<file path="src/rtl/data_ram_write_arbiter.sv">
// Write-port arbiter for the shared data RAM. Three requesters are served in round-robin order.
// A granted requester can hold a burst lock on the port. The winning write goes into a
// registered stage that drives the RAM. Read-after-write hazards are flagged for both read ports.
module data_ram_write_arbiter #(
  parameter int unsigned DATA_ADDRESS_WIDTH = 8,
  parameter int unsigned DATA_ROW_WIDTH     = 96,
  parameter int unsigned NUM_REQ            = 3
) (
  input  logic                          Clock,
  input  logic                          Reset,
  input  logic [2:0]                    iReq,
  input  logic [2:0]                    iLock,
  input  logic [DATA_ADDRESS_WIDTH-1:0] iAddr0,
  input  logic [DATA_ADDRESS_WIDTH-1:0] iAddr1,
  input  logic [DATA_ADDRESS_WIDTH-1:0] iAddr2,
  input  logic [DATA_ROW_WIDTH-1:0]     iData0,
  input  logic [DATA_ROW_WIDTH-1:0]     iData1,
  input  logic [DATA_ROW_WIDTH-1:0]     iData2,
  output logic [2:0]                    oAck,
  output logic                          oRamWriteEnable,
  output logic [DATA_ADDRESS_WIDTH-1:0] oRamWriteAddress,
  output logic [DATA_ROW_WIDTH-1:0]     oRamDataIn,
  input  logic [DATA_ADDRESS_WIDTH-1:0] iReadAddress0,
  input  logic [DATA_ADDRESS_WIDTH-1:0] iReadAddress1,
  output logic                          oHazard0,
  output logic                          oHazard1,
  output logic                          oLocked,
  output logic [1:0]                    oOwner
);

  typedef enum logic [0:0] {StIdle, StLocked} state_e;

  state_e                        state_q, state_d;
  logic [1:0]                    ptr_q, ptr_d;
  logic [1:0]                    owner_q, owner_d;
  logic                          we_q;
  logic [DATA_ADDRESS_WIDTH-1:0] addr_q;
  logic [DATA_ROW_WIDTH-1:0]     data_q;

  logic                          transfer;
  logic [1:0]                    win_idx;
  logic [DATA_ADDRESS_WIDTH-1:0] win_addr;
  logic [DATA_ROW_WIDTH-1:0]     win_data;

  function automatic logic [2:0] onehot3(input logic [1:0] idx);
    case (idx)
      2'd0:    onehot3 = 3'b001;
      2'd1:    onehot3 = 3'b010;
      2'd2:    onehot3 = 3'b100;
      default: onehot3 = 3'b000;
    endcase
  endfunction

  function automatic logic [1:0] inc3(input logic [1:0] idx);
    inc3 = (idx == 2'd2) ? 2'd0 : idx + 2'd1;
  endfunction

  // Grant: owner only while locked, otherwise first requester searching from the pointer.
  always_comb begin
    logic [1:0] idx;
    oAck = 3'b000;
    idx  = ptr_q;
    if (Reset) begin
      if (state_q == StLocked) begin
        oAck = iReq & onehot3(owner_q);
      end else begin
        for (int k = 0; k < 3; k++) begin
          if (oAck == 3'b000) begin
            oAck = iReq & onehot3(idx);
          end
          idx = inc3(idx);
        end
      end
    end
  end

  // Decode the one-hot grant into the winner's index, address and data.
  always_comb begin
    transfer = |(iReq & oAck);
    win_idx  = 2'd0;
    win_addr = iAddr0;
    win_data = iData0;
    case (oAck)
      3'b010: begin
        win_idx  = 2'd1;
        win_addr = iAddr1;
        win_data = iData1;
      end
      3'b100: begin
        win_idx  = 2'd2;
        win_addr = iAddr2;
        win_data = iData2;
      end
      default: ;
    endcase
  end

  // Lock FSM and round-robin pointer next-state.
  always_comb begin
    state_d = state_q;
    ptr_d   = ptr_q;
    owner_d = owner_q;
    unique case (state_q)
      StIdle: begin
        if (transfer) begin
          ptr_d = inc3(win_idx);
          if (|(iLock & oAck)) begin
            state_d = StLocked;
            owner_d = win_idx;
          end
        end
      end
      StLocked: begin
        // Pointer stays frozen until the owner releases; release may coincide with a final write.
        if (!(|(iLock & onehot3(owner_q)))) begin
          state_d = StIdle;
          owner_d = 2'd3;
          ptr_d   = inc3(owner_q);
        end
      end
      default: begin
        state_d = StIdle;
        owner_d = 2'd3;
      end
    endcase
  end

  // Control state registers with synchronous active-low reset.
  always_ff @(posedge Clock) begin
    if (!Reset) begin
      state_q <= StIdle;
      ptr_q   <= 2'd0;
      owner_q <= 2'd3;
    end else begin
      state_q <= state_d;
      ptr_q   <= ptr_d;
      owner_q <= owner_d;
    end
  end

  // Registered write stage: capture the winner; address and data hold when idle.
  always_ff @(posedge Clock) begin
    if (!Reset) begin
      we_q   <= 1'b0;
      addr_q <= '0;
      data_q <= '0;
    end else begin
      we_q <= transfer;
      if (transfer) begin
        addr_q <= win_addr;
        data_q <= win_data;
      end
    end
  end

  // Outputs; hazards flag a read that would return pre-write data on the current write edge.
  always_comb begin
    oRamWriteEnable  = we_q;
    oRamWriteAddress = addr_q;
    oRamDataIn       = data_q;
    oLocked          = (state_q == StLocked);
    oOwner           = owner_q;
    oHazard0         = we_q & (iReadAddress0 == addr_q);
    oHazard1         = we_q & (iReadAddress1 == addr_q);
  end

endmodule

</file>
<file path="config.mk">
export PLATFORM = asap7
export DESIGN_NAME = data_ram_write_arbiter
export DESIGN_NICKNAME = d
export VERILOG_FILES = /design/src/rtl/data_ram_write_arbiter.sv
export SDC_FILE = /design/constraint.sdc
export NUM_CORES = 1
export LEC_CHECK = 0
export BUFFER_PORTS_ARGS = -buffer_cell BUFx2_ASAP7_75t_R
export CORE_MARGIN = 1
export CORE_UTILIZATION = 45
export CORNER = TC
export CTS_BUF_LIST = BUFx4_ASAP7_75t_R BUFx8_ASAP7_75t_R BUFx16f_ASAP7_75t_R
export CTS_CLUSTER_SIZE = 20
export DETAILED_ROUTE_END_ITERATION = 8
export MAX_ROUTING_LAYER = M5
export PLACE_DENSITY = 0.8
export RECOVER_POWER = 50
export SYNTH_ARGS = -nofsm -noshare
export SYNTH_HDL_FRONTEND = slang
export SYNTH_SLANG_ARGS = --single-unit
export TNS_END_PERCENT = 50
</file>
<file path="constraint.sdc">
# times in ps, capacitances in fF
create_clock -name Clock -period 579 [get_ports Clock]
set_input_delay 0 -clock Clock [delete_from_list [all_inputs] [get_ports Clock]]
set_output_delay 0 -clock Clock [all_outputs]
set_load 5 [all_outputs]
</file>
==> metrics.yaml <==
cts_tree: "done"
final_area_um2: 167
ys_warn_count: 1
yosysUniqueCellTypes: 36
dp_hpwl_um: 2370
min_period_over_period: 0.861
rsz0062_at_grt: "no"
hold_path.class: "input pin to register"
htreeDepth: 3
postPlaceCellArea_um2: 132
slew_headroom: 0.0580
core_area_um2: 229
synth-seq-area-share: 0.307
dieWidth_um: 17.2
drtPass1Iterations: 4
grt_overflow: 0
drive_gt1_frac: 0.714
p_leak_uw: 0.149
n_antenna_cell: 0
setup_viol: 0
layout_min_cycle_time_ps: 498
clk_latency_ps: 69
via_per_inst: 7.33
synth_nets: 1156
worstPathArrival_ps: 554
worstPathRequired_ps: 635
status: "complete, no violations"
area_growth_pct: 59.6
tightest_slew_ps: 301
fin_skew_ps: 5.75
numPlacedInstances: 1285
die_y_um: 17.2
fp-row-count: 56
layout.nets: 1964
synth_top_flop_cell: "DFFHQNx1"
drt_iter0_drc: 369
synth_top_area_share: 0.307
port_buffers: 448
powerDensity_mw_per_mm2: 9480
detail-route-antenna-nets: 0
ys_async_sr_fraction: 0
cp-start-kind: "register"
yosys_register_bits: 110
path_clk_slew_ps: 36
grt_pass1_wl_um: 5650
netlist_area_um2: 104
remaining_drc_errors: 0
syn-mean-instance-area_um2: 0.127
ctsLongestPathBuffers: 2
ir_drop_uv: 3340
slew_viol_final: 0
synthCells: 820
cts_sinks: 110
layout.cells.non_filler: 1744
synthTopCellsByArea: "DFFHQNx1 (31%), OA211x2 (23%), AO22x1 (13%)"
fin_setup_tns_ps: 0
finalWirelength_um: 4150
ys_top_cells_by_count: "OA211x2 (208), INVx1 (111), DFFHQNx1 (110)"
grt_max_degree: 119
nFillCells: 963
cts_buffers: 9
num_io_pins: 449
cts_resized: 0
avgRoutedWirePerCell_um: 2.38
clock-root-buffer: "BUFx4"
critPathKind: "register to register"
synth_most_common_cell: "OA211x2"
power_uw: 1580
dieArea_um2: 297
timing.fmax_mhz: 2010
worstPathMaxFanout: 88
endpoint_kind: "register"
grt_pass1_vias: 11100
synth_area_leader_cell: "DFFHQNx1"
cap_violations: 0
num_vias: 12777
track_usage: 0.190
start_util: 0.455
gp_congestion: 0.697
hold_viol: 0
==> state kept, by name, summed over array words and instances, names as in the netlist <==
name              flops
oRamDataIn           96
oRamWriteAddress      8
oOwner                2
ptr_q                 2
oLocked               1
oRamWriteEnable       1
==> critical path, stage by stage (launching register included) <==
cell and delay [ps]:
DFFHQNx1 99, INVx1 46, OA31x2 43, AO211x2 29, INVx4 42, BUFx3 70
AO22x1 34, BUFx2 20, OA211x2 24, BUFx2 18
==> kinds of logic (layout without fill, tap and decap cells) <==
family / count (synthesis) / count (layout) / synth area share
XOR/XNOR: 15 / 15 / 0.0231
flip-flops: 110 / 110 / 0.307
AND/OR/NAND/NOR: 137 / 137 / 0.133
AO/OA/AOI/OAI: 337 / 337 / 0.399
buffers and inverters: 221 / 1033 / 0.138
==> stage by stage <==
stage	setup WS, ps	hold WS, ps	util
6_report	80.7	4.39	0.726
5_1_grt	78.3	0.286	0.726
4_1_cts	137	-23.8	0.669
3_5_place_dp	169	53.7	0.577
3_3_place_gp	174	53.5	0.577
2_1_floorplan	266	23.2	-
==> timing repair <==
item	CTS	global route
hold endpoints to repair	109	61
setup buffers	0	0
setup endpoints to repair	0	0
hold buffers	263	181
==> area by class of cell <==
cell class / instances / area [um^2] / share of cell area
Clock inverter: 6 / 0.962 / 0.00578
Tap cell: 112 / 3.27 / 0.0196
Sequential cell: 110 / 32.1 / 0.193
Timing Repair Buffer: 902 / 66.2 / 0.397
Inverter: 116 / 5.23 / 0.0314
Clock buffer: 9 / 0.919 / 0.00551
Multi-Input combinational cell: 489 / 57.9 / 0.348
==> final timing paths <==
check	start	endpoint	slack [ps]	cells past startpoint
setup / recovery	oLocked	oRamDataIn[84]	81	9
hold / removal	iData0[51]	oRamDataIn[51]	4	4
setup reg to reg	oLocked	oRamDataIn[84]	81	9
hold reg to reg	oOwner[0]	oOwner[0]	100	2
==> where the power goes <==
| group | internal, uW | leakage [uW] | total [uW] | switching [uW] |
|---|---|---|---|---|
| sequential | 373 | 0.0249 | 411 | 38.4 |
| clock | 34.2 | 0.00172 | 116 | 81.9 |
| combinational | 558 | 0.122 | 1050 | 494 |
| total | 965 | 0.149 | 1580 | 614 |
==> layout by cell type, fill, tap and decap left out, drive strengths merged <==
cell / count
AND5: 1
OA211: 208
AO22: 104
AND3: 3
OR5: 1
OR4: 106
OA31: 3
AOI221: 1
XNOR2: 1
AO211: 3
AND4: 4
INV: 120
AOI21: 3
XOR2: 14
NAND2: 7
NOR2: 2
AO32: 1
AOI22: 3
DFFHQN: 110
BUF: 911
OR2: 1
OA21: 5
OR3: 3
AO221: 2
AND2: 7
AO21: 3
CKINVDC: 2
NOR3: 1
OA221: 1
NAND3: 1
==> metal layers <==
metal | global-route usage | share of wire | vias to the layer above | wire (um)
M1 | - | - | 4759 | -
M2 | 0.300 | 0.29 | 6381 | 1200
M3 | 0.287 | 0.49 | 1272 | 2030
M4 | 0.0505 | 0.13 | 365 | 543
M5 | 0.0789 | 0.091 | 0 | 377
M6 | - | 0 | 0 | 0
M7 | - | 0 | - | 0
(Power assumes the default switching activity.)
